This run uses the IHP SG13G2 PDK with a modified .lib file. The gates' delay, capacitance and power values were changed, so the results differ from those of the original IHP SG13G2. The other PDK files (.lef, .gds, wire RC) are unchanged.

## config.mk

```make
export PLATFORM = ihp-sg13g2
export DESIGN_NAME = cb_config_loader
export DESIGN_NICKNAME = d
export VERILOG_FILES = /design/src/rtl/cb_config_loader.sv
export SDC_FILE = /design/constraint.sdc
export NUM_CORES = 1
export LEC_CHECK = 0
export BUFFER_PORTS_ARGS = -buffer_cell sg13g2_buf_2
export CORE_MARGIN = 25
export CORE_UTILIZATION = 50
export CTS_BUF_LIST = sg13g2_buf_16
export DETAILED_ROUTE_END_ITERATION = 6
export HOLD_SLACK_MARGIN = 0.06
export LIB_FILES = /design/modified/sg13g2_stdcell_typ_1p20V_25C.lib
export PLACE_DENSITY = 0.74
export SLEW_MARGIN = 10
export SYNTH_ARGS = -nofsm -noshare
export SYNTH_HDL_FRONTEND = slang
export SYNTH_SLANG_ARGS = --single-unit
```

## constraint.sdc

```tcl
create_clock -name clk -period 1.7 [get_ports clk]
set_clock_uncertainty 0.05 [all_clocks]
set_input_delay 0.17 -clock clk [delete_from_list [all_inputs] [get_ports clk]]
set_output_delay 0.17 -clock clk [all_outputs]
set_load 0.05 [all_outputs]
```

## src/rtl/cb_config_loader.sv

```systemverilog
// Connection-block config loader: shifts a serial bitstream into 35-bit words,
// validates each routing field and strobes legal words out to one block at a time.
//
// state  | meaning
// IDLE   | waiting for start after reset
// SHIFT  | accepting bits into the shadow word
// CHECK  | validating the five routing fields
// COMMIT | driving the word and write strobe to the selected block
// DONE   | all blocks written, waiting for start
// ERROR  | illegal field found, waiting for start
module cb_config_loader #(
  parameter int NUM_CB = 4,
  parameter int CFG_W  = 35
) (
  input  logic              clk,
  input  logic              reset,
  input  logic              start,
  input  logic              bit_in,
  input  logic              bit_valid,
  output logic              bit_ready,
  output logic [CFG_W-1:0]  cbconfig,
  output logic              cb_we,
  output logic [NUM_CB-1:0] cb_sel,
  output logic              busy,
  output logic              done,
  output logic              error,
  output logic [2:0]        err_field,
  output logic [2:0]        err_cb
);

  localparam logic [2:0] S_IDLE   = 3'd0;
  localparam logic [2:0] S_SHIFT  = 3'd1;
  localparam logic [2:0] S_CHECK  = 3'd2;
  localparam logic [2:0] S_COMMIT = 3'd3;
  localparam logic [2:0] S_DONE   = 3'd4;
  localparam logic [2:0] S_ERROR  = 3'd5;

  localparam logic [5:0] LAST_BIT = 6'(CFG_W - 1);
  localparam logic [2:0] LAST_BLK = 3'(NUM_CB - 1);

  logic [2:0]        state_q, state_d;
  logic [5:0]        cnt_q, cnt_d;
  logic [2:0]        blk_q, blk_d;
  logic [CFG_W-1:0]  shadow_q, shadow_d;
  logic [CFG_W-1:0]  cfg_q, cfg_d;
  logic [2:0]        err_field_q, err_field_d;
  logic [2:0]        err_cb_q, err_cb_d;
  logic              bit_ready_q, busy_q, done_q, error_q, cb_we_q;
  logic [NUM_CB-1:0] cb_sel_q;
  logic [4:0]        bad;
  logic [2:0]        first_bad;

  function automatic logic onehot5(input logic [4:0] v);
    return (v != 5'd0) && ((v & (v - 5'd1)) == 5'd0);
  endfunction

  // The output field drives a track, so exactly one LB enable may be set there.
  function automatic logic field_ok(input logic [6:0] f, input logic is_out);
    logic en_ok;
    en_ok = is_out ? (f[6] ^ f[0]) : (f[6] | f[0]);
    return (f == 7'd0) || (onehot5(f[5:1]) && en_ok);
  endfunction

  always_comb begin
    bad       = '0;
    first_bad = '0;
    for (int i = 0; i < 5; i++) begin
      bad[i] = !field_ok(shadow_q[7*i +: 7], i == 4);
    end
    for (int i = 4; i >= 0; i--) begin
      if (bad[i]) first_bad = 3'(i);
    end
  end

  always_comb begin
    state_d     = state_q;
    cnt_d       = cnt_q;
    blk_d       = blk_q;
    shadow_d    = shadow_q;
    cfg_d       = cfg_q;
    err_field_d = err_field_q;
    err_cb_d    = err_cb_q;
    case (state_q)
      S_IDLE, S_DONE, S_ERROR: begin
        if (start) begin
          state_d     = S_SHIFT;
          cnt_d       = '0;
          blk_d       = '0;
          err_field_d = '0;
          err_cb_d    = '0;
        end
      end
      S_SHIFT: begin
        if (bit_valid && bit_ready_q) begin
          shadow_d = {shadow_q[CFG_W-2:0], bit_in};
          cnt_d    = cnt_q + 6'd1;
          if (cnt_q == LAST_BIT) state_d = S_CHECK;
        end
      end
      S_CHECK: begin
        if (bad != 5'd0) begin
          state_d     = S_ERROR;
          err_field_d = first_bad;
          err_cb_d    = blk_q;
        end else begin
          state_d = S_COMMIT;
          cfg_d   = shadow_q;
        end
      end
      S_COMMIT: begin
        blk_d   = blk_q + 3'd1;
        cnt_d   = '0;
        state_d = (blk_q == LAST_BLK) ? S_DONE : S_SHIFT;
      end
      default: state_d = S_IDLE;
    endcase
  end

  always_ff @(posedge clk or negedge reset) begin
    if (!reset) begin
      state_q     <= S_IDLE;
      cnt_q       <= '0;
      blk_q       <= '0;
      shadow_q    <= '0;
      cfg_q       <= '0;
      err_field_q <= '0;
      err_cb_q    <= '0;
      bit_ready_q <= 1'b0;
      busy_q      <= 1'b0;
      done_q      <= 1'b0;
      error_q     <= 1'b0;
      cb_we_q     <= 1'b0;
      cb_sel_q    <= '0;
    end else begin
      state_q     <= state_d;
      cnt_q       <= cnt_d;
      blk_q       <= blk_d;
      shadow_q    <= shadow_d;
      cfg_q       <= cfg_d;
      err_field_q <= err_field_d;
      err_cb_q    <= err_cb_d;
      bit_ready_q <= (state_d == S_SHIFT);
      busy_q      <= (state_d == S_SHIFT) || (state_d == S_CHECK) || (state_d == S_COMMIT);
      done_q      <= (state_d == S_DONE);
      error_q     <= (state_d == S_ERROR);
      cb_we_q     <= (state_d == S_COMMIT);
      cb_sel_q    <= (state_d == S_COMMIT) ? (NUM_CB'(1) << blk_q) : '0;
    end
  end

  assign bit_ready = bit_ready_q;
  assign cbconfig  = cfg_q;
  assign cb_we     = cb_we_q;
  assign cb_sel    = cb_sel_q;
  assign busy      = busy_q;
  assign done      = done_q;
  assign error     = error_q;
  assign err_field = err_field_q;
  assign err_cb    = err_cb_q;

endmodule
```

## ihp-sg13g2_excerpts/config.mk

```make
# From ihp-sg13g2/config.mk (excerpt)
# The design's config.mk overrides what is set with ?=.
export DONT_USE_CELLS += \
sg13g2_lgcp_1 \
sg13g2_sighold \
sg13g2_slgcp_1 \
sg13g2_dfrbp_2
export IO_PLACER_V ?= Metal2
export IO_PLACER_H ?= Metal3
export MIN_ROUTING_LAYER    ?= Metal2
export MAX_ROUTING_LAYER    ?= Metal5
```

## ihp-sg13g2_excerpts/tech.lef

```lef
# From ihp-sg13g2/lef/sg13g2_tech.lef (excerpt)
LAYER Metal1
  TYPE ROUTING ;
  DIRECTION HORIZONTAL ;
  PITCH 0.42 ;
  WIDTH 0.16 ;
END Metal1
LAYER Metal2
  TYPE ROUTING ;
  DIRECTION VERTICAL ;
  PITCH 0.48 ;
  WIDTH 0.20 ;
END Metal2
LAYER Metal3
  TYPE ROUTING ;
  DIRECTION HORIZONTAL ;
  PITCH 0.42 ;
  WIDTH 0.20 ;
END Metal3
LAYER Metal4
  TYPE ROUTING ;
  DIRECTION VERTICAL ;
  PITCH 0.48 ;
  WIDTH 0.20 ;
END Metal4
LAYER Metal5
  TYPE ROUTING ;
  DIRECTION HORIZONTAL ;
  PITCH 0.42 ;
  WIDTH 0.20 ;
END Metal5
# From ihp-sg13g2/lef/sg13g2_stdcell.lef (excerpt)
SITE CoreSite
  CLASS CORE ;
  SIZE 0.48 BY 3.78 ;
END CoreSite
```

## ihp-sg13g2_excerpts/setRC.tcl

```tcl
# From ihp-sg13g2/setRC.tcl (excerpt)
# kohm/um and pF/um, for estimates until the routed wires are extracted.
set_layer_rc -layer Metal2 -resistance 2.53519E-03 -capacitance 1.69121E-04
set_layer_rc -layer Metal3 -resistance 1.54329E-03 -capacitance 1.82832E-04
set_layer_rc -layer Metal4 -resistance 6.31424E-04 -capacitance 1.66454E-04
set_layer_rc -layer Metal5 -resistance 6.84051E-04 -capacitance 8.57431E-05
set_wire_rc -signal -resistance 2.07259E-03 -capacitance 1.73072E-04
set_wire_rc -clock -resistance 2.48603E-03 -capacitance 1.44812E-04
```

## ihp-sg13g2_excerpts/modified/cells.lib

```liberty
/* Modified .lib (not the original IHP SG13G2 values) */
/* An excerpt, not the whole library; the values are the modified ones that the flow read. Cells:
   for some kinds of gate, the type with the most total area after synthesis (run 1). It also covers
   part of the worst setup path after synthesis (run 1). Some of that path's arcs have their delay
   table, with only the index points near the path's slews and loads. Of an arc's conditions, only
   those that set its delay on the path are kept. Further tables are examples, with their first few
   index points only. Other cells, attributes and tables are omitted. */
/* /design/modified/sg13g2_stdcell_typ_1p20V_25C.lib (modified) */
library (sg13g2_stdcell_typ_1p20V_25C) {
  delay_model : table_lookup;
  capacitive_load_unit (1,pf);
  leakage_power_unit : "1pW";
  time_unit : "1ns";
  voltage_unit : "1V";
  nom_voltage : 1.2;
  power_lut_template (POWER_7x7ds1) {
    variable_1 : input_transition_time;
    variable_2 : total_output_net_capacitance;
  }
  lu_table_template (TIMING_DELAY_7x7ds1) {
    variable_1 : input_net_transition;
    variable_2 : total_output_net_capacitance;
  }
  power_lut_template (passive_POWER_7x1ds1) {
    variable_1 : input_transition_time;
  }
  cell (sg13g2_a21o_1) {
    area : 12.7008;
    pin (X) {
      direction : "output";
      function : "((A1*A2)+B1)";
      timing () {
        related_pin : "A1";
        timing_sense : positive_unate;
        timing_type : combinational;
        when : "!B1";
        cell_rise (TIMING_DELAY_7x7ds1) {
          index_1 ("0.0186, 0.0966");
          index_2 ("0.001, 0.0234");
          values ( \
            "0.113884, 0.213559", \
            "0.164467, 0.264317" \
          );
        }
      }
    }
    pin (A1) {
      direction : "input";
      capacitance : 0.00288063;
      rise_capacitance : 0.00287258;
      fall_capacitance : 0.0028887;
    }
    pin (A2) {
      direction : "input";
      capacitance : 0.00297578;
      rise_capacitance : 0.00302247;
      fall_capacitance : 0.00292908;
    }
    pin (B1) {
      direction : "input";
      capacitance : 0.00278953;
      rise_capacitance : 0.00285772;
      fall_capacitance : 0.00272135;
    }
  }
  cell (sg13g2_a21oi_1) {
    area : 9.072;
    cell_leakage_power : 127.069;
    pin (Y) {
      direction : "output";
      function : "!((A1*A2)+B1)";
    }
    pin (A1) {
      direction : "input";
      capacitance : 0.00319476;
      rise_capacitance : 0.00316508;
      fall_capacitance : 0.00322444;
    }
    pin (A2) {
      direction : "input";
      capacitance : 0.00323246;
      rise_capacitance : 0.00328157;
      fall_capacitance : 0.00318335;
    }
    pin (B1) {
      direction : "input";
      capacitance : 0.00305099;
      rise_capacitance : 0.00312573;
      fall_capacitance : 0.00297626;
    }
  }
  cell (sg13g2_and4_1) {
    area : 14.5152;
    cell_leakage_power : 127.604;
    pin (X) {
      direction : "output";
      function : "(A*B*C*D)";
      timing () {
        related_pin : "A";
        timing_sense : positive_unate;
        timing_type : combinational;
        cell_rise (TIMING_DELAY_7x7ds1) {
          index_1 ("0.0186, 0.0966");
          index_2 ("0.001, 0.0234, 0.039");
          values ( \
            "0.124023, 0.214348, 0.264018", \
            "0.156807, 0.24788, 0.297461" \
          );
        }
      }
    }
    pin (A) {
      direction : "input";
      capacitance : 0.00244086;
      rise_capacitance : 0.00242709;
      fall_capacitance : 0.00245463;
    }
    pin (B) {
      direction : "input";
      capacitance : 0.00257066;
      rise_capacitance : 0.00260617;
      fall_capacitance : 0.00253515;
    }
    pin (C) {
      direction : "input";
      capacitance : 0.00256593;
      rise_capacitance : 0.00261102;
      fall_capacitance : 0.00252083;
    }
    pin (D) {
      direction : "input";
      capacitance : 0.00257412;
      rise_capacitance : 0.00262894;
      fall_capacitance : 0.0025193;
    }
  }
  cell (sg13g2_buf_4) {
    area : 14.5152;
    cell_leakage_power : 212.533;
    pin (X) {
      direction : "output";
      function : "A";
      timing () {
        related_pin : "A";
        timing_sense : positive_unate;
        timing_type : combinational;
        cell_fall (TIMING_DELAY_7x7ds1) {
          index_1 ("0.0186, 0.0966");
          index_2 ("0.001, 0.0936");
          values ( \
            "0.0530779, 0.107649", \
            "0.0848683, 0.140297" \
          );
        }
      }
    }
    pin (A) {
      direction : "input";
      capacitance : 0.00299874;
      rise_capacitance : 0.00312595;
      fall_capacitance : 0.00287154;
    }
  }
  cell (sg13g2_dfrbpq_1) {
    area : 48.9888;
    cell_leakage_power : 469.675;
    pin (Q) {
      direction : "output";
      function : "IQ";
      timing () {
        related_pin : "CLK";
        timing_sense : non_unate;
        timing_type : rising_edge;
        cell_fall (TIMING_DELAY_7x7ds1) {
          index_1 ("0.0186, 0.0966");
          index_2 ("0.001, 0.0234");
          values ( \
            "0.128057, 0.173568", \
            "0.159272, 0.204888" \
          );
        }
      }
    }
    pin (CLK) {
      direction : "input";
      capacitance : 0.00243732;
      rise_capacitance : 0.00261303;
      fall_capacitance : 0.00223232;
      internal_power () {
        rise_power (passive_POWER_7x1ds1) {
          index_1 ("0.0186, 0.0966");
          values ( \
            "0.00817463, 0.00788877" \
          );
        }
      }
    }
    pin (D) {
      direction : "input";
      capacitance : 0.00124927;
      rise_capacitance : 0.00124039;
      fall_capacitance : 0.00125815;
    }
    pin (RESET_B) {
      direction : "input";
      capacitance : 0.00447626;
      rise_capacitance : 0.004485;
      fall_capacitance : 0.00446897;
    }
    ff (IQ,IQN) {
      clear : "RESET_B'";
      clocked_on : "CLK";
      next_state : "D";
    }
  }
  cell (sg13g2_inv_1) {
    area : 5.4432;
    cell_leakage_power : 60.4831;
    pin (Y) {
      direction : "output";
      function : "!(A)";
      timing () {
        related_pin : "A";
        timing_sense : negative_unate;
        timing_type : combinational;
        cell_rise (TIMING_DELAY_7x7ds1) {
          index_1 ("0.0186, 0.0966, 0.174");
          index_2 ("0.001, 0.0234");
          values ( \
            "0.0191252, 0.0789541", \
            "0.0370451, 0.118462", \
            "0.0459971, 0.149758" \
          );
        }
      }
    }
    pin (A) {
      direction : "input";
      capacitance : 0.0029248;
      rise_capacitance : 0.00297758;
      fall_capacitance : 0.00287202;
    }
  }
  cell (sg13g2_mux2_1) {
    area : 18.144;
    cell_leakage_power : 142.877;
    pin (X) {
      direction : "output";
      function : "(!S*A0)+(S*A1)";
      timing () {
        related_pin : "A0";
        timing_sense : positive_unate;
        timing_type : combinational;
        cell_rise (TIMING_DELAY_7x7ds1) {
          index_1 ("0.0186, 0.0966");
          index_2 ("0.001, 0.0234, 0.039");
          values ( \
            "0.0692086, 0.131073, 0.169959", \
            "0.100319, 0.162475, 0.201445" \
          );
        }
      }
      internal_power () {
        related_pin : "S";
        rise_power (POWER_7x7ds1) {
          index_1 ("0.0186, 0.0966, 0.174");
          index_2 ("0.001, 0.0234, 0.039");
          values ( \
            "0.0061722, 0.00643101, 0.00644971", \
            "0.00611009, 0.00635578, 0.00639549", \
            "0.00608888, 0.00628642, 0.0063283" \
          );
        }
      }
    }
    pin (A0) {
      direction : "input";
      capacitance : 0.00230786;
      rise_capacitance : 0.0023431;
      fall_capacitance : 0.00227261;
    }
    pin (A1) {
      direction : "input";
      capacitance : 0.00239423;
      rise_capacitance : 0.00242933;
      fall_capacitance : 0.00235913;
    }
    pin (S) {
      direction : "input";
      capacitance : 0.00419176;
      rise_capacitance : 0.00423017;
      fall_capacitance : 0.00415334;
    }
  }
  cell (sg13g2_nand2_1) {
    area : 7.2576;
    cell_leakage_power : 60.9342;
    pin (Y) {
      direction : "output";
      function : "!(A*B)";
    }
    pin (A) {
      direction : "input";
      capacitance : 0.00199129;
      rise_capacitance : 0.00202007;
      fall_capacitance : 0.00196251;
    }
    pin (B) {
      direction : "input";
      capacitance : 0.0020549;
      rise_capacitance : 0.00213626;
      fall_capacitance : 0.00197354;
    }
  }
  cell (sg13g2_nand2b_2) {
    area : 14.5152;
    pin (Y) {
      direction : "output";
      function : "!(!A_N*B)";
      timing () {
        related_pin : "B";
        timing_sense : negative_unate;
        timing_type : combinational;
        cell_rise (TIMING_DELAY_7x7ds1) {
          index_1 ("0.0186, 0.0966");
          index_2 ("0.001, 0.0468");
          values ( \
            "0.0240898, 0.102946", \
            "0.0460129, 0.153786" \
          );
        }
      }
    }
    pin (A_N) {
      direction : "input";
      capacitance : 0.00151778;
      rise_capacitance : 0.00154014;
      fall_capacitance : 0.00149542;
    }
    pin (B) {
      direction : "input";
      capacitance : 0.00387481;
      rise_capacitance : 0.00393878;
      fall_capacitance : 0.00381083;
    }
  }
  cell (sg13g2_nor2_1) {
    area : 7.2576;
    cell_leakage_power : 54.7295;
    pin (Y) {
      direction : "output";
      function : "!(A+B)";
      timing () {
        related_pin : "A";
        timing_sense : negative_unate;
        timing_type : combinational;
        cell_rise (TIMING_DELAY_7x7ds1) {
          index_1 ("0.0186, 0.0966, 0.174");
          index_2 ("0.001, 0.0234, 0.039");
          values ( \
            "0.0432063, 0.178105, 0.270577", \
            "0.0675789, 0.210161, 0.302945", \
            "0.080822, 0.238132, 0.332099" \
          );
        }
      }
    }
    pin (A) {
      direction : "input";
      capacitance : 0.00209807;
      rise_capacitance : 0.0020784;
      fall_capacitance : 0.00211773;
    }
    pin (B) {
      direction : "input";
      capacitance : 0.00201415;
      rise_capacitance : 0.00206501;
      fall_capacitance : 0.00196328;
    }
  }
  cell (sg13g2_o21ai_1) {
    area : 9.072;
    cell_leakage_power : 77.2504;
    pin (Y) {
      direction : "output";
      function : "!((A1+A2)*B1)";
      timing () {
        related_pin : "A1";
        timing_sense : negative_unate;
        timing_type : combinational;
        cell_rise (TIMING_DELAY_7x7ds1) {
          index_1 ("0.0186, 0.0966, 0.174");
          index_2 ("0.001, 0.0234, 0.039");
          values ( \
            "0.0594889, 0.199028, 0.294576", \
            "0.08486, 0.227868, 0.323668", \
            "0.101357, 0.252551, 0.348701" \
          );
        }
      }
      internal_power () {
        related_pin : "B1";
        rise_power (POWER_7x7ds1) {
          index_1 ("0.0186, 0.0966, 0.174");
          index_2 ("0.001, 0.0234");
          values ( \
            "0.00122556, 0.00159721", \
            "0.00111457, 0.0014264", \
            "0.00122187, 0.00132172" \
          );
        }
      }
    }
    pin (A1) {
      direction : "input";
      capacitance : 0.00289953;
      rise_capacitance : 0.00297919;
      fall_capacitance : 0.00281987;
    }
    pin (A2) {
      direction : "input";
      capacitance : 0.00287292;
      rise_capacitance : 0.00303368;
      fall_capacitance : 0.00271215;
    }
    pin (B1) {
      direction : "input";
      capacitance : 0.00276028;
      rise_capacitance : 0.00283767;
      fall_capacitance : 0.00268289;
    }
  }
  cell (sg13g2_or2_2) {
    area : 10.8864;
    pin (X) {
      direction : "output";
      function : "(A+B)";
      timing () {
        related_pin : "A";
        timing_sense : positive_unate;
        timing_type : combinational;
        cell_fall (TIMING_DELAY_7x7ds1) {
          index_1 ("0.0186, 0.0966, 0.174");
          index_2 ("0.001, 0.0468");
          values ( \
            "0.173619, 0.286586", \
            "0.217764, 0.331482", \
            "0.251872, 0.367144" \
          );
        }
      }
    }
    pin (A) {
      direction : "input";
      capacitance : 0.00250521;
      rise_capacitance : 0.00249326;
      fall_capacitance : 0.00251718;
    }
    pin (B) {
      direction : "input";
      capacitance : 0.0023293;
      rise_capacitance : 0.00238275;
      fall_capacitance : 0.00227584;
    }
  }
  cell (sg13g2_or4_1) {
    area : 14.5152;
    cell_leakage_power : 91.8407;
    pin (X) {
      direction : "output";
      function : "(A+B+C+D)";
    }
    pin (A) {
      direction : "input";
      capacitance : 0.00263961;
      rise_capacitance : 0.00265304;
      fall_capacitance : 0.00262617;
    }
    pin (B) {
      direction : "input";
      capacitance : 0.00254709;
      rise_capacitance : 0.0025829;
      fall_capacitance : 0.0025113;
    }
    pin (C) {
      direction : "input";
      capacitance : 0.00251368;
      rise_capacitance : 0.00256568;
      fall_capacitance : 0.00246169;
    }
    pin (D) {
      direction : "input";
      capacitance : 0.00242994;
      rise_capacitance : 0.0025363;
      fall_capacitance : 0.00232357;
    }
  }
  cell (sg13g2_xnor2_1) {
    area : 14.5152;
    pin (Y) {
      direction : "output";
      function : "!(A^B)";
      timing () {
        related_pin : "B";
        timing_sense : non_unate;
        timing_type : combinational;
        cell_rise (TIMING_DELAY_7x7ds1) {
          index_1 ("0.0186, 0.0966");
          index_2 ("0.001, 0.0234");
          values ( \
            "0.0645818, 0.246888", \
            "0.103352, 0.296226" \
          );
        }
      }
    }
    pin (A) {
      direction : "input";
      capacitance : 0.00573423;
      rise_capacitance : 0.00576808;
      fall_capacitance : 0.00570037;
    }
    pin (B) {
      direction : "input";
      capacitance : 0.00519008;
      rise_capacitance : 0.0052118;
      fall_capacitance : 0.00516835;
    }
  }
  cell (sg13g2_xor2_1) {
    area : 14.5152;
    cell_leakage_power : 116.435;
    pin (X) {
      direction : "output";
      function : "(A^B)";
    }
    pin (A) {
      direction : "input";
      capacitance : 0.00586018;
      rise_capacitance : 0.00592992;
      fall_capacitance : 0.00579042;
    }
    pin (B) {
      direction : "input";
      capacitance : 0.00523832;
      rise_capacitance : 0.00532111;
      fall_capacitance : 0.00515554;
    }
  }
}
```

Results with the modified .lib:
# == Cells and area after synthesis (run 1), for the excerpt's cell types ==
# synth_cells_by_type
lib_cell,count,total_area_um2
dfrbpq_1,97,4751.9
mux2_1,55,997.9
o21ai_1,36,326.6
nand2_1,28,203.2
nor2_1,25,181.4
a21oi_1,9,81.6
inv_1,15,81.6
xor2_1,5,72.6
buf_4,4,58.1
xnor2_1,4,58.1
and4_1,3,43.5
or4_1,2,29.0
a21o_1,2,25.4
nand2b_2,1,14.5
or2_2,1,10.9
types not in the excerpt (17),76,776.5
all cells,363,7712.9

# == Slew, load and delay along the worst setup path after synthesis (run 1) ==
# No wires, ideal clock.
# synth_path_start
path_type,register to register
launch_clock_arrival_ns,0.0000
# synth_path_arcs
lib_cell,pins,edges,in_slew_ns,load_pF,cell_delay_ns,out_arrival_ns
dfrbpq_1,CLK->Q,rise->fall,0.0000,0.0094,0.1377,0.1377
or2_2,A->X,fall->fall,0.0320,0.0132,0.2113,0.3490
xnor2_1,B->Y,fall->rise,0.0695,0.0022,0.0996,0.4486
nand3b_1,C->Y,rise->fall,0.0777,0.0058,0.1299,0.5785
a22oi_1,A2->Y,fall->rise,0.0973,0.0094,0.2006,0.7790
nand4_1,D->Y,rise->fall,0.1750,0.0029,0.1693,0.9484
buf_4,A->X,fall->fall,0.0945,0.0400,0.1073,1.0557
nand2b_2,B->Y,fall->rise,0.0396,0.0120,0.0508,1.1065
a21o_1,A1->X,rise->rise,0.0519,0.0012,0.1365,1.2430
# synth_path_end
arrival_time_ns,1.2430
required_ns,1.5509
setup_slack_ns,0.3079

Results with the modified .lib:
==> reports/qor.log, run 1 <==
INFO  layout         mostFrequentLayoutCells=97 x dfrbpq_1, 58 x buf_2, 55 x mux2_1
INFO  clocking       tritoncts_num_sinks=97
INFO  global_routing antenna_found_initial=0
INFO  logic_synthesis synth.net_count=368
INFO  worst_setup_path setup.worst_path.end_class=flip-flop
INFO  worst_setup_path crit_path_class=reg2reg
INFO  logic_synthesis synth_area=0.00771mm²
INFO  global_routing grt_pass1_vias=3024
INFO  drt            drt_wl_total=12600µm
INFO  sta            max_fanout_violation_count=1
INFO  clocking       cts_buffers=17
INFO  floorplan      num_rows=32
INFO  layout         antennaDiodeCount=0
INFO  clocking       cts_clk_pin_slew_worst_paths=0.02ns
INFO  drt            detail_route.vias_per_cell=6.19
INFO  logic_synthesis ys_ff_latch=97
INFO  drt            number_of_detailed_routing_iterations_run_before_antenna_repair=4
INFO  global_routing global_route_wire_length_before_repair=20100µm
INFO  place          pre_cts_slack=0.0210ns
INFO  layout         finalCoreUtilization=62.0%
INFO  global_routing metal3_usage=8.49%
INFO  power          vdd_ir_drop_max=9.88mV
INFO  floorplan      die_w=174µm
INFO  worst_setup_path crit_family=simple AND/OR/NAND/NOR gates
INFO  drt            detail_route.wl_per_cell=26.4µm
INFO  layout         num-nets-final=469
INFO  power          power_switching_share=23.8%
INFO  power          total_power=5.33mW
INFO  worst_setup_path wp_data_arrival=1.62ns
INFO  clocking       clock_latency=0.17ns
INFO  global_routing grt_busiest_layer=Metal2
INFO  global_routing grt_use_total=5.69%
INFO  global_routing grt_start_max_net_pins=17
INFO  sta            max_slew.worst_pin.slew=0.286ns
INFO  worst_setup_path critical_path.cell_chain=or2_2 -> xnor2_1 -> nand3b_1 -> a22oi_1 -> nand4_1 -> buf_1 -> buf_2 -> buf_1 -> mux2_1
INFO  flow_run       maxCapViolCount=0
INFO  power          p_per_area=576mW/mm²
INFO  drt            first_iter_violations=167
INFO  sta            postLayoutSetupSlackWorst=0.0928ns
INFO  sta            final.min_clock_period=1.61ns
INFO  worst_setup_path cp_num_buf_inv=3
INFO  place          io_buffer_count=54
INFO  global_routing grt_use_metal2=15.0%
INFO  place          dp_hpwl=9500µm
INFO  power          net-switching-power=1.27mW
INFO  sta            period_share=94.5%
INFO  layout         areaGrowthSynthToFinish=20.0%
INFO  logic_synthesis ys_types=32
INFO  min_path       hold_class=in2reg
INFO  power          seq_power_share=54.9%
INFO  layout         layout.cell_area.non_filler=0.00926mm²
INFO  logic_synthesis ys_seq_area_share=61.6%
INFO  sta            setup_viol=0
INFO  power          leakage=446nW
INFO  clocking       max-clock-path-buffers=2
INFO  outcome        violations=max-fanout violations
INFO  floorplan      die-height=174µm
INFO  worst_setup_path cell_seen_most_often_among_critical_path_stages=buf_1
INFO  logic_synthesis synth_ff_type=dfrbpq_1
INFO  clocking       htree_levels=4
INFO  drt            via_count=2952
INFO  worst_setup_path cpMaxStageDelayCell=a22oi_1
INFO  clocking       cts_tree=done
INFO  floorplan      num_tap_cells=0
INFO  drt            drtAntennaViolNets=0
INFO  place          globalplace.congestion=0.474
INFO  logic_synthesis yosys_warnings=1
INFO  place          placed_cell_area=0.00835mm²
INFO  sta            final-max-slew-violation-count=0
INFO  worst_setup_path timing.critical_path.fanout_max=8
INFO  power          clkPwrFrac=31.6%
INFO  drt            detail_route.drc_violations=0
INFO  logic_synthesis postSynthCellCount=363
INFO  sta            timing.slew.headroom=88.6%
INFO  floorplan      pin_count=55
INFO  clocking       post_cts_hold_buffer_count=0
INFO  sta            timing.final.hold_violations=0
INFO  power          cellInternalPower=4.06mW
INFO  sta            max_freq=0.622GHz
INFO  global_routing grt_overflow=0
INFO  clocking       root_buf_cell=buf_16
INFO  sta            hold_slack=0.120ns
INFO  worst_setup_path timing.critical_path.from_type=flip-flop
INFO  outcome        run_status=finished with violations
INFO  worst_setup_path timing.critical_path.slowest_cell_delay=0.25ns
INFO  power          combPwrFrac=13.5%
INFO  worst_setup_path required=1.71ns
INFO  layout         num-fill-cells=719
INFO  layout         drive_gt1_share=17.8%
INFO  floorplan      initial_utilization=51.7%
INFO  floorplan      floorplan.core_area=0.0149mm²
INFO  logic_synthesis postSynthAreaPerCell=21.2µm²
INFO  layout         leading_cell_type_in_the_layout_fill_and_taps_excluded=dfrbpq_1
INFO  floorplan      die-area=0.0303mm²
INFO  global_routing grtUsagemetal4=0%
-- cells by family after synthesis --
logic type             after synthesis  share of synthesized area [%]
AND/OR/NAND/NOR                    120                           13.9
flip-flops                          97                           61.6
AO/OA/AOI/OAI                       51                           6.28
XOR/XNOR                             9                           1.69
multiplexers                        58                           13.7
buffers and inverters               28                           2.85
-- synthesized netlist by cell type (5+ instances only) --
| cell | number | area [µm²] |
|---|---|---|
| a21oi_1 | 9 | 81.6 |
| buf_1 | 6 | 43.5 |
| dfrbpq_1 | 97 | 4750 |
| inv_1 | 15 | 81.6 |
| mux2_1 | 55 | 998 |
| nand2_1 | 28 | 203 |
| nand3_1 | 6 | 54.4 |
| nand4_1 | 13 | 142 |
| nor2_1 | 25 | 181 |
| nor2b_1 | 7 | 63.5 |
| nor3_1 | 16 | 145 |
| o21ai_1 | 36 | 327 |
| xor2_1 | 5 | 72.6 |
-- sequential cells by signal, summed over array words and instances (netlist names), 3 cells and up --
register / flops
blk_q: 3
cb_sel: 4
cbconfig: 35
cnt_q: 6
err_cb: 3
err_field: 3
shadow_q: 35
state_q: 3
-- per-stage QoR --
step / std cells / setup TNS, ns
floorplan: 363 / 0
global placement: 441 / 0
detailed placement: 441 / 0
CTS: 473 / 0
global route: 477 / -0.154
finish: 477 / 0
-- routing by layer --
metal / vias to the layer above / part of all wire (%) / routed length (µm)
Metal1: 1566 / - / -
Metal4: 0 / 2.8 / 357
Metal2: 1322 / 57 / 7110
Metal3: 64 / 41 / 5110
Metal5: - / 0 / 0
-- area by class of cell --
type                    instances  area [µm²]  area share [%]
clock buffers                  17         771            8.33
inverters                      16        99.8            1.08
clock inverters                15        81.6           0.882
repair buffers                 94         809            8.74
flip-flops and latches         97        4750            51.3
multi-input cells             238        2740            29.6
-- repair_timing --
item | in CTS | in global routing
gates resized for setup | 0 | 8
setup endpoints to repair | 1 | 33
setup buffers | 0 | 4
pin swaps | 1 | 7
-- worst reg2reg max path, stage by stage (launching register included) --
cell,delay (ns)
dfrbpq_1,0.16
or2_2,0.23
xnor2_1,0.11
nand3b_1,0.15
a22oi_1,0.25
nand4_1,0.16
buf_1,0.10
buf_2,0.11
buf_1,0.08
mux2_1,0.12
-- power groups by stage --
stage	sequential [mW]	combinational [mW]	clock [mW]
finish	2.93	0.721	1.68
global route	2.98	0.825	1.79
CTS	2.93	0.710	1.71
detailed placement	2.94	0.704	0
global placement	2.93	0.663	0
floorplan	2.87	0.512	0
-- path summary, 6_finish.rpt --
kind | start | to | slack (ns) | cells after the start
worst min register to register | cnt_q[5]$_DFFE_PN0P_ | cnt_q[5]$_DFFE_PN0P_ | 0.18 | 1
min in group asynchronous | reset | err_field[0]$_DFFE_PN0P_ | 0.25 | 2
worst max register to register | shadow_q[14]$_DFFE_PN0P_ | cbconfig[5]$_DFFE_PN0P_ | 0.09 | 9
max in group asynchronous | reset | shadow_q[34]$_DFFE_PN0P_ | 0.95 | 4
worst min-delay path | bit_in | shadow_q[0]$_DFFE_PN0P_ | 0.12 | 2
worst max-delay path | shadow_q[14]$_DFFE_PN0P_ | cbconfig[5]$_DFFE_PN0P_ | 0.09 | 9
Power figures use the tool's default switching activity.
==> inputs of run 2 (changes only) <==
--- a/config.mk
+++ b/config.mk
@@ -14,4 +14,5 @@
 export LIB_FILES = /design/modified/sg13g2_stdcell_typ_1p20V_25C.lib
 export PLACE_DENSITY = 0.74
+export SETUP_SLACK_MARGIN = 0.15
 export SLEW_MARGIN = 10
 export SYNTH_ARGS = -nofsm -noshare
==> constraint.sdc (replaced) <==
create_clock -name clk -period 1.7 [get_ports clk]
set_clock_uncertainty 0.05 [all_clocks]
set_input_delay 0.085 -clock clk [delete_from_list [all_inputs] [get_ports clk]]
set_output_delay 0.085 -clock clk [all_outputs]
set_load 0.05 [all_outputs]
Results with the modified .lib:
==> run 2 against run 1 <==
  * The flow still finishes with violations (max-fanout violations)
  * Global-route usage up 0.086 points
  * Combinational power up 12%
  * Clock power about the same
  * Largest cell class unchanged
==> reports/qor.log, run 2 (synthesized netlist as in run 1, its figures left out) <==
INFO  outcome        run_status=finished with violations
INFO  outcome        violations=max-fanout violations
INFO  worst_setup_path required=1.71ns [about the same]
INFO  floorplan      die-height=174µm [unchanged]
INFO  drt            number_of_detailed_routing_iterations_run_before_antenna_repair=4 [unchanged]
INFO  place          placed_cells_incl_taps=442 [+0.23%]
INFO  layout         final-instance-count-excl-fill=510 [+6.9%]
INFO  layout         num-fill-cells=675 [-6.1%]
INFO  sta            final-max-slew-violation-count=0 [unchanged]
INFO  worst_setup_path wp_data_arrival=1.65ns [+0.03 ns]
INFO  drt            drtAntennaViolNets=0 [unchanged]
INFO  global_routing grt_overflow=0 [unchanged]
INFO  clocking       cts_buffers=17 [unchanged]
INFO  global_routing grt_start_max_net_pins=17 [unchanged]
INFO  floorplan      die_w=174µm [unchanged]
INFO  worst_setup_path timing.critical_path.slowest_cell_delay=0.31ns [+0.06 ns]
INFO  global_routing grt_pass1_vias=3129 [+3.5%]
INFO  drt            drt-metal2-wl=7760µm [+9.2%]
INFO  layout         antennaDiodeCount=0 [unchanged]
INFO  global_routing antenna_found_initial=0 [unchanged]
INFO  global_routing global_route_wire_length_before_repair=20700µm [+2.9%]
INFO  flow_run       maxCapViolCount=0 [unchanged]
INFO  clocking       clock_latency=0.17ns [about the same]
INFO  worst_setup_path cpMaxStageDelayCell=or4_1
INFO  worst_setup_path setup.worst_path.end_class=flip-flop
INFO  worst_setup_path cell_seen_most_often_among_critical_path_stages=buf_1
INFO  min_path       hold_class=in2async
INFO  clocking       tritoncts_num_sinks=97 [unchanged]
INFO  floorplan      num_tap_cells=0 [unchanged]
INFO  layout         areaGrowthSynthToFinish=25.6%
INFO  worst_setup_path timing.critical_path.from_type=flip-flop
INFO  worst_setup_path crit_family=compound AO/OA/AOI/OAI gates
INFO  power          vdd_ir_drop_max=11.4mV [+15%]
INFO  power          total_power=5.41mW [+1.4%]
INFO  sta            max_fanout_violation_count=1 [unchanged]
INFO  clocking       root_buf_cell=buf_16
INFO  layout         mostFrequentLayoutCells=92 x dfrbpq_1, 61 x buf_2, 56 x buf_1
INFO  floorplan      initial_utilization=51.7% [unchanged]
INFO  drt            drt_wl_total=13200µm [+5.1%]
INFO  drt            metal3_length=5120µm [+0.27%]
INFO  drt            dr_wl_metal4=328µm [-8.1%]
INFO  floorplan      num_rows=32 [unchanged]
INFO  drt            first_iter_violations=133 [-20%]
INFO  power          p_per_area=558mW/mm² [-3.1%]
INFO  layout         leading_cell_type_in_the_layout_fill_and_taps_excluded=dfrbpq_1
INFO  drt            detail_route.drc_violations=0 [unchanged]
INFO  clocking       max-clock-path-buffers=2 [unchanged]
INFO  clocking       htree_levels=4 [unchanged]
INFO  sta            timing.final.hold_violations=0 [unchanged]
INFO  sta            setup_viol=0 [unchanged]
INFO  place          placed_cell_area=0.00835mm² [about the same]
INFO  worst_setup_path cp_num_buf_inv=7 [+4]
INFO  sta            final.min_clock_period=1.65ns [+0.0379 ns]
INFO  place          io_buffer_count=54 [unchanged]
INFO  drt            detail_route.vias_per_cell=6.08 [-1.7%]
INFO  sta            max_freq=0.608GHz [-2.3%]
INFO  sta            period_share=96.8% [+2.2 points]
INFO  place          globalplace.congestion=0.475 [about the same]
INFO  worst_setup_path r2r.worst_path.cells=13 [+4]
INFO  sta            max_slew.worst_pin.slew=0.297ns [+0.0112 ns]
INFO  floorplan      die-area=0.0303mm² [unchanged]
INFO  sta            timing.slew.headroom=88.2% [-0.45 points]
INFO  layout         multiInputGateArea=0.00281mm² [+2.4%]
INFO  clocking       cts_clk_pin_slew_worst_paths=0.02ns [about the same]
INFO  worst_setup_path crit_path_class=reg2reg
INFO  floorplan      floorplan.core_area=0.0149mm² [unchanged]
INFO  layout         drive_gt1_share=22.0% [+4.1 points]
INFO  sta            rsz0062_at_grt=true
INFO  worst_setup_path crit_cells=13 [+4]
INFO  worst_setup_path timing.critical_path.fanout_max=4 [-4]
INFO  layout         layout.cell_area.non_filler=0.00969mm² [+4.7%]
INFO  clocking       cts_tree=done
INFO  layout         sequential_cell_area=0.00476mm² [+0.19%]
INFO  floorplan      pin_count=55 [unchanged]
INFO  drt            via_count=3102 [+5.1%]
INFO  worst_setup_path critical_path.cell_chain=or4_1 -> o21ai_1 -> a221oi_1 -> a21oi_2 -> buf_1 -> buf_1 -> buf_1 -> buf_1 -> buf_1 -> buf_1 -> buf_2 -> nand3_1 -> a21oi_1
INFO  place          dp_hpwl=9630µm [+1.4%]
INFO  drt            detail_route.wl_per_cell=25.9µm [-1.7%]
INFO  layout         num-nets-final=502 [+7.0%]
INFO  global_routing grt_use_total=5.78% [+0.086 points]
INFO  power          leakage=420nW [-5.8%]
## run 2: layout make-up
cell class                      count  area share, %
Timing Repair Buffer              127           12.1
Multi-Input combinational cell    238           29.0
Sequential cell                    97           49.1
Clock buffer                       17           7.96
Inverter                           16           1.03
Clock inverter                     15          0.843
## run 2: metal layers
metal / share of wire (%) / vias up / GRT usage, %
Metal1: - / 1640 / -
Metal5: 0 / - / 0
Metal4: 2.5 / 0 / 0.188
Metal3: 39 / 48 / 8.03
Metal2: 59 / 1414 / 15.8
## run 2: power by group
part           switching, mW  total [mW]  internal, mW
Clock                  0.599        1.67          1.08
Combinational          0.450       0.804         0.354
Sequential             0.258        2.93          2.67
## run 2: final timing paths
path | end | start | slack, ns
setup / recovery | err_field[2]$_DFFE_PN0P_ | shadow_q[4]$_DFFE_PN0P_ | 0.05
hold / removal | shadow_q[19]$_DFFE_PN0P_ | reset | 0.16
setup reg to reg | err_field[2]$_DFFE_PN0P_ | shadow_q[4]$_DFFE_PN0P_ | 0.05
hold reg to reg | cbconfig[24]$_DFFE_PN0P_ | cbconfig[24]$_DFFE_PN0P_ | 0.19
max in group asynchronous | cnt_q[3]$_DFFE_PN0P_ | reset | 1.03
min in group clk | done$_DFF_PN0_ | start | 0.16
## run 2: worst register-to-register path, delay by kind of cell, from the launching register on
family,cells,stage delay [ns]
AO/OA/AOI/OAI,4,0.55
buffers and inverters,7,0.41
flip-flops,1,0.16
AND/OR/NAND/NOR,2,0.40
## run 2: repair_timing
item | in CTS | in global routing
resized for setup | 13 | 33
setup buffers | 14 | 21
gates cloned | 0 | 0
setup endpoints to repair | 48 | 43
hold buffers | 1 | 0
pin swaps | 10 | 15
endpoints found under the hold margin | 1 | 0
## run 2: metrics by stage
stage / util (%) / TNS [ns] / worst slack, ns / hold slack (ns)
finish: 64.9 / 0 / 0.0549 / 0.159
detailed placement: 56.0 / -0.167 / -0.0269 / 0.182
CTS: 62.7 / 0 / 0.149 / 0.148
global placement: 56.0 / 0 / 0.0691 / 0.180
global route: 64.9 / -0.0238 / -0.0238 / 0.139
floorplan: - / 0 / 0.308 / 0.116
==> inputs of run 3 (changes only) <==
Settings changed: ABC_AREA from default to 1, PLACE_DENSITY 0.74 to 0.73.
Results with the modified .lib:
==> run 3 against run 2 <==
  * The run still ends with max-fanout violations unresolved
  * Synthesized cell count up 31%
  * Clock-buffer cell count unchanged
  * First-iteration DRC count up 44%
  * Highest routed layer is now Metal5
==> reports/qor.log, run 3 <==
INFO  global_routing grt_start_max_net_pins=17 [unchanged]
INFO  logic_synthesis synth_ff_type=dfrbpq_1
INFO  layout         final-instance-count-excl-fill=596 [+17%]
INFO  clocking       cts_tree=done
INFO  clocking       clock_latency=0.17ns [about the same]
INFO  clocking       cts_clk_pin_slew_worst_paths=0.02ns [about the same]
INFO  layout         areaGrowthSynthToFinish=19.0%
INFO  worst_setup_path timing.critical_path.fanout_max=7 [+3]
INFO  logic_synthesis synth.net_count=481 [+31%]
INFO  drt            via_count=3450 [+11%]
INFO  drt            first_iter_violations=192 [+44%]
INFO  sta            setup_tns=0ns [unchanged]
INFO  clocking       root_buf_cell=buf_16
INFO  clocking       cts_buffers=17 [unchanged]
INFO  logic_synthesis ys_types=25 [-22%]
INFO  sta            timing.slew.headroom=92.0% [+3.8 points]
INFO  sta            timing.final.hold_violations=0 [unchanged]
INFO  drt            drtAntennaViolNets=0 [unchanged]
INFO  place          globalplace.congestion=0.500 [+5.4%]
INFO  layout         leading_cell_type_in_the_layout_fill_and_taps_excluded=dfrbpq_1
INFO  logic_synthesis ys_seq_area_share=59.8% [-1.8 points]
INFO  power          leakage=441nW [+4.9%]
INFO  layout         num-nets-final=588 [+17%]
INFO  floorplan      floorplan.core_area=0.0152mm² [+1.6%]
INFO  outcome        run_status=finished with violations
INFO  global_routing grt_use_total=6.06% [+0.28 points]
INFO  clocking       max-clock-path-buffers=2 [unchanged]
INFO  floorplan      pin_count=55 [unchanged]
INFO  drt            detail_route.vias_per_cell=5.79 [-4.8%]
INFO  logic_synthesis postSynthCellCount=476 [+31%]
INFO  clocking       tritoncts_num_sinks=97 [unchanged]
INFO  logic_synthesis postSynthAreaPerCell=16.7µm² [-21%]
INFO  sta            period_share=81.0% [-16 points]
INFO  layout         mostFrequentLayoutCells=97 x dfrbpq_1, 88 x nand2_1, 87 x o21ai_1
INFO  sta            final.min_clock_period=1.38ns [-0.267 ns]
INFO  drt            number_of_detailed_routing_iterations_run_before_antenna_repair=4 [unchanged]
INFO  drt            drt_wl_total=13400µm [+1.8%]
INFO  logic_synthesis netlist.area_leader.share=59.8% [-1.8 points]
INFO  power          seq_power_share=50.4% [-3.8 points]
INFO  worst_setup_path wp_data_arrival=1.38ns [-0.27 ns]
INFO  worst_setup_path crit_path_class=reg2reg
INFO  power          p_per_area=636mW/mm² [+14%]
INFO  logic_synthesis synth.most_common_cell=dfrbpq_1
INFO  min_path       hold_class=in2reg
INFO  floorplan      initial_utilization=52.4% [+0.73 points]
INFO  outcome        violations=max-fanout violations
INFO  flow_run       maxCapViolCount=0 [unchanged]
INFO  logic_synthesis synth_top_area_cell=dfrbpq_1
INFO  drt            detail_route.wl_per_cell=22.6µm [-13%]
INFO  clocking       htree_levels=4 [unchanged]
INFO  layout         antennaDiodeCount=0 [unchanged]
INFO  power          cellInternalPower=4.32mW [+5.3%]
INFO  sta            rsz0062_at_grt=false
INFO  power          net-switching-power=1.69mW [+29%]
INFO  floorplan      die-height=176µm [+1.1%]
INFO  power          total_power=6.01mW [+11%]
INFO  layout         drive_gt1_share=18.0% [-4.0 points]
INFO  place          dp_hpwl=10400µm [+7.7%]
INFO  logic_synthesis ys_ff_latch=97 [unchanged]
INFO  floorplan      die_w=176µm [+1.1%]
INFO  sta            max_fanout_violation_count=1 [unchanged]
INFO  floorplan      num_tap_cells=0 [unchanged]
INFO  global_routing antenna_found_initial=0 [unchanged]
INFO  logic_synthesis synth_top_cells_by_count=97 x dfrbpq_1, 89 x nand2_1, 87 x o21ai_1
INFO  logic_synthesis yosys-top-cells-area=dfrbpq_1 60%, o21ai_1 9.9%, nand2_1 8.1%, nor2_1 6.0%, inv_1 4.0%
INFO  sta            setup_viol=0 [unchanged]
INFO  power          power_switching_share=28.1% [+4.0 points]
INFO  global_routing grt_pass1_vias=3420 [+9.3%]
INFO  sta            final-max-slew-violation-count=0 [unchanged]
INFO  global_routing global_route_wire_length_before_repair=21500µm [+3.9%]
INFO  place          placed_cells_incl_taps=557 [+26%]
INFO  power          combPwrFrac=21.4% [+6.5 points]
INFO  logic_synthesis synth_area=0.00794mm² [+3.0%]
INFO  drt            dr_wl_metal4=305µm [-7.0%]
INFO  logic_synthesis yosys_warnings=1 [unchanged]
INFO  drt            detail_route.drc_violations=0 [unchanged]
INFO  sta            max_slew.worst_pin.slew=0.202ns [-0.0954 ns]
INFO  worst_setup_path timing.critical_path.from_type=flip-flop
INFO  power          clkPwrFrac=28.1% [-2.9 points]
INFO  drt            drt-metal2-wl=7040µm [-9.3%]
INFO  floorplan      die-area=0.0310mm² [+2.1%]
INFO  floorplan      num_rows=32 [unchanged]
INFO  place          io_buffer_count=54 [unchanged]
INFO  global_routing grt_overflow=0 [unchanged]
INFO  worst_setup_path setup.worst_path.end_class=flip-flop
INFO  power          vdd_ir_drop_max=8.67mV [-24%]
INFO  sta            max_freq=0.726GHz [+19%]
INFO  drt            metal3_length=6090µm [+19%]
INFO  worst_setup_path required=1.70ns [about the same]
## run 3: repair_timing
action / CTS / global route
setup endpoints to repair: 1 / 39
hold buffers: 2 / 0
endpoints found under the hold margin: 4 / 0
gates resized for setup: 0 / 12
gates cloned: 0 / 0
pin swaps: 1 / 3
setup buffers: 0 / 5
## run 3: area by class of cell
class / instances / area [µm²]
Sequential cell: 97 / 4750
Clock buffer: 17 / 771
Multi-Input combinational cell: 301 / 2600
Clock inverter: 15 / 81.6
Timing Repair Buffer: 104 / 889
Inverter: 62 / 356
Fill cell: 753 / 5700
## run 3: worst paths after layout
kind | from | to | slack, ns | cells after the start
max | shadow_q[29]$_DFFE_PN0P_ | err_cb[0]$_DFFE_PN0P_ | 0.32 | 13
min | bit_valid | cnt_q[0]$_DFFE_PN0P_ | 0.19 | 5
max reg2reg | shadow_q[29]$_DFFE_PN0P_ | err_cb[0]$_DFFE_PN0P_ | 0.32 | 13
min reg2reg | cbconfig[4]$_DFFE_PN0P_ | cbconfig[4]$_DFFE_PN0P_ | 0.19 | 2
max in group asynchronous | reset | cbconfig[32]$_DFFE_PN0P_ | 0.69 | 5
min in group asynchronous | reset | error$_DFF_PN0_ | 0.34 | 2
## run 3: power groups by stage
| stage | registers (mW) | clock network [mW] | logic, mW |
|---|---|---|---|
| floorplan | 3.09 | 0 | 0.799 |
| global placement | 3.03 | 0 | 1.20 |
| detailed placement | 3.04 | 0 | 1.25 |
| CTS | 3.03 | 1.72 | 1.26 |
| global route | 3.08 | 1.80 | 1.49 |
| finish | 3.03 | 1.69 | 1.29 |
## run 3: stage by stage
stage	worst slack (ns)	hold slack [ns]	instance area, µm²	util (%)
detailed placement	0.166	0.189	8500	56.1
floorplan	0.572	0.116	7940	-
global route	0.162	0.208	9450	62.4
CTS	0.168	0.191	9390	61.9
finish	0.322	0.191	9450	62.4
global placement	0.254	0.185	8500	56.1
## run 3: metal layers
| metal | track usage (%) | vias up | part of all wire [%] |
|---|---|---|---|
| Metal2 | 15.4 | 1536 | 52 |
| Metal1 | - | 1835 | - |
| Metal4 | 0 | 2 | 2.3 |
| Metal3 | 9.47 | 77 | 45 |
| Metal5 | 0 | - | 0.0074 |
## run 3: cells by family after synthesis
logic type | count (synthesis) | synth area share (%)
AOI/OAI and AO/OA | 96 | 11.0
muxes | 3 | 0.685
buffers and inverters | 78 | 7.56
DFF | 97 | 59.8
and+or+nand+nor | 202 | 20.9
## run 3: worst max-delay path, cell delays in order, from the launching register on
cell and delay (ns):
dfrbpq_1 0.17, nor2_1 0.10, nand3_1 0.11, nand2b_1 0.13, nand2_1 0.05, nor2_1 0.04
nor2_2 0.09, nor3_2 0.06, buf_1 0.06, buf_2 0.07, buf_2 0.08, nor2_2 0.13
nor2_1 0.06, nor2_1 0.06
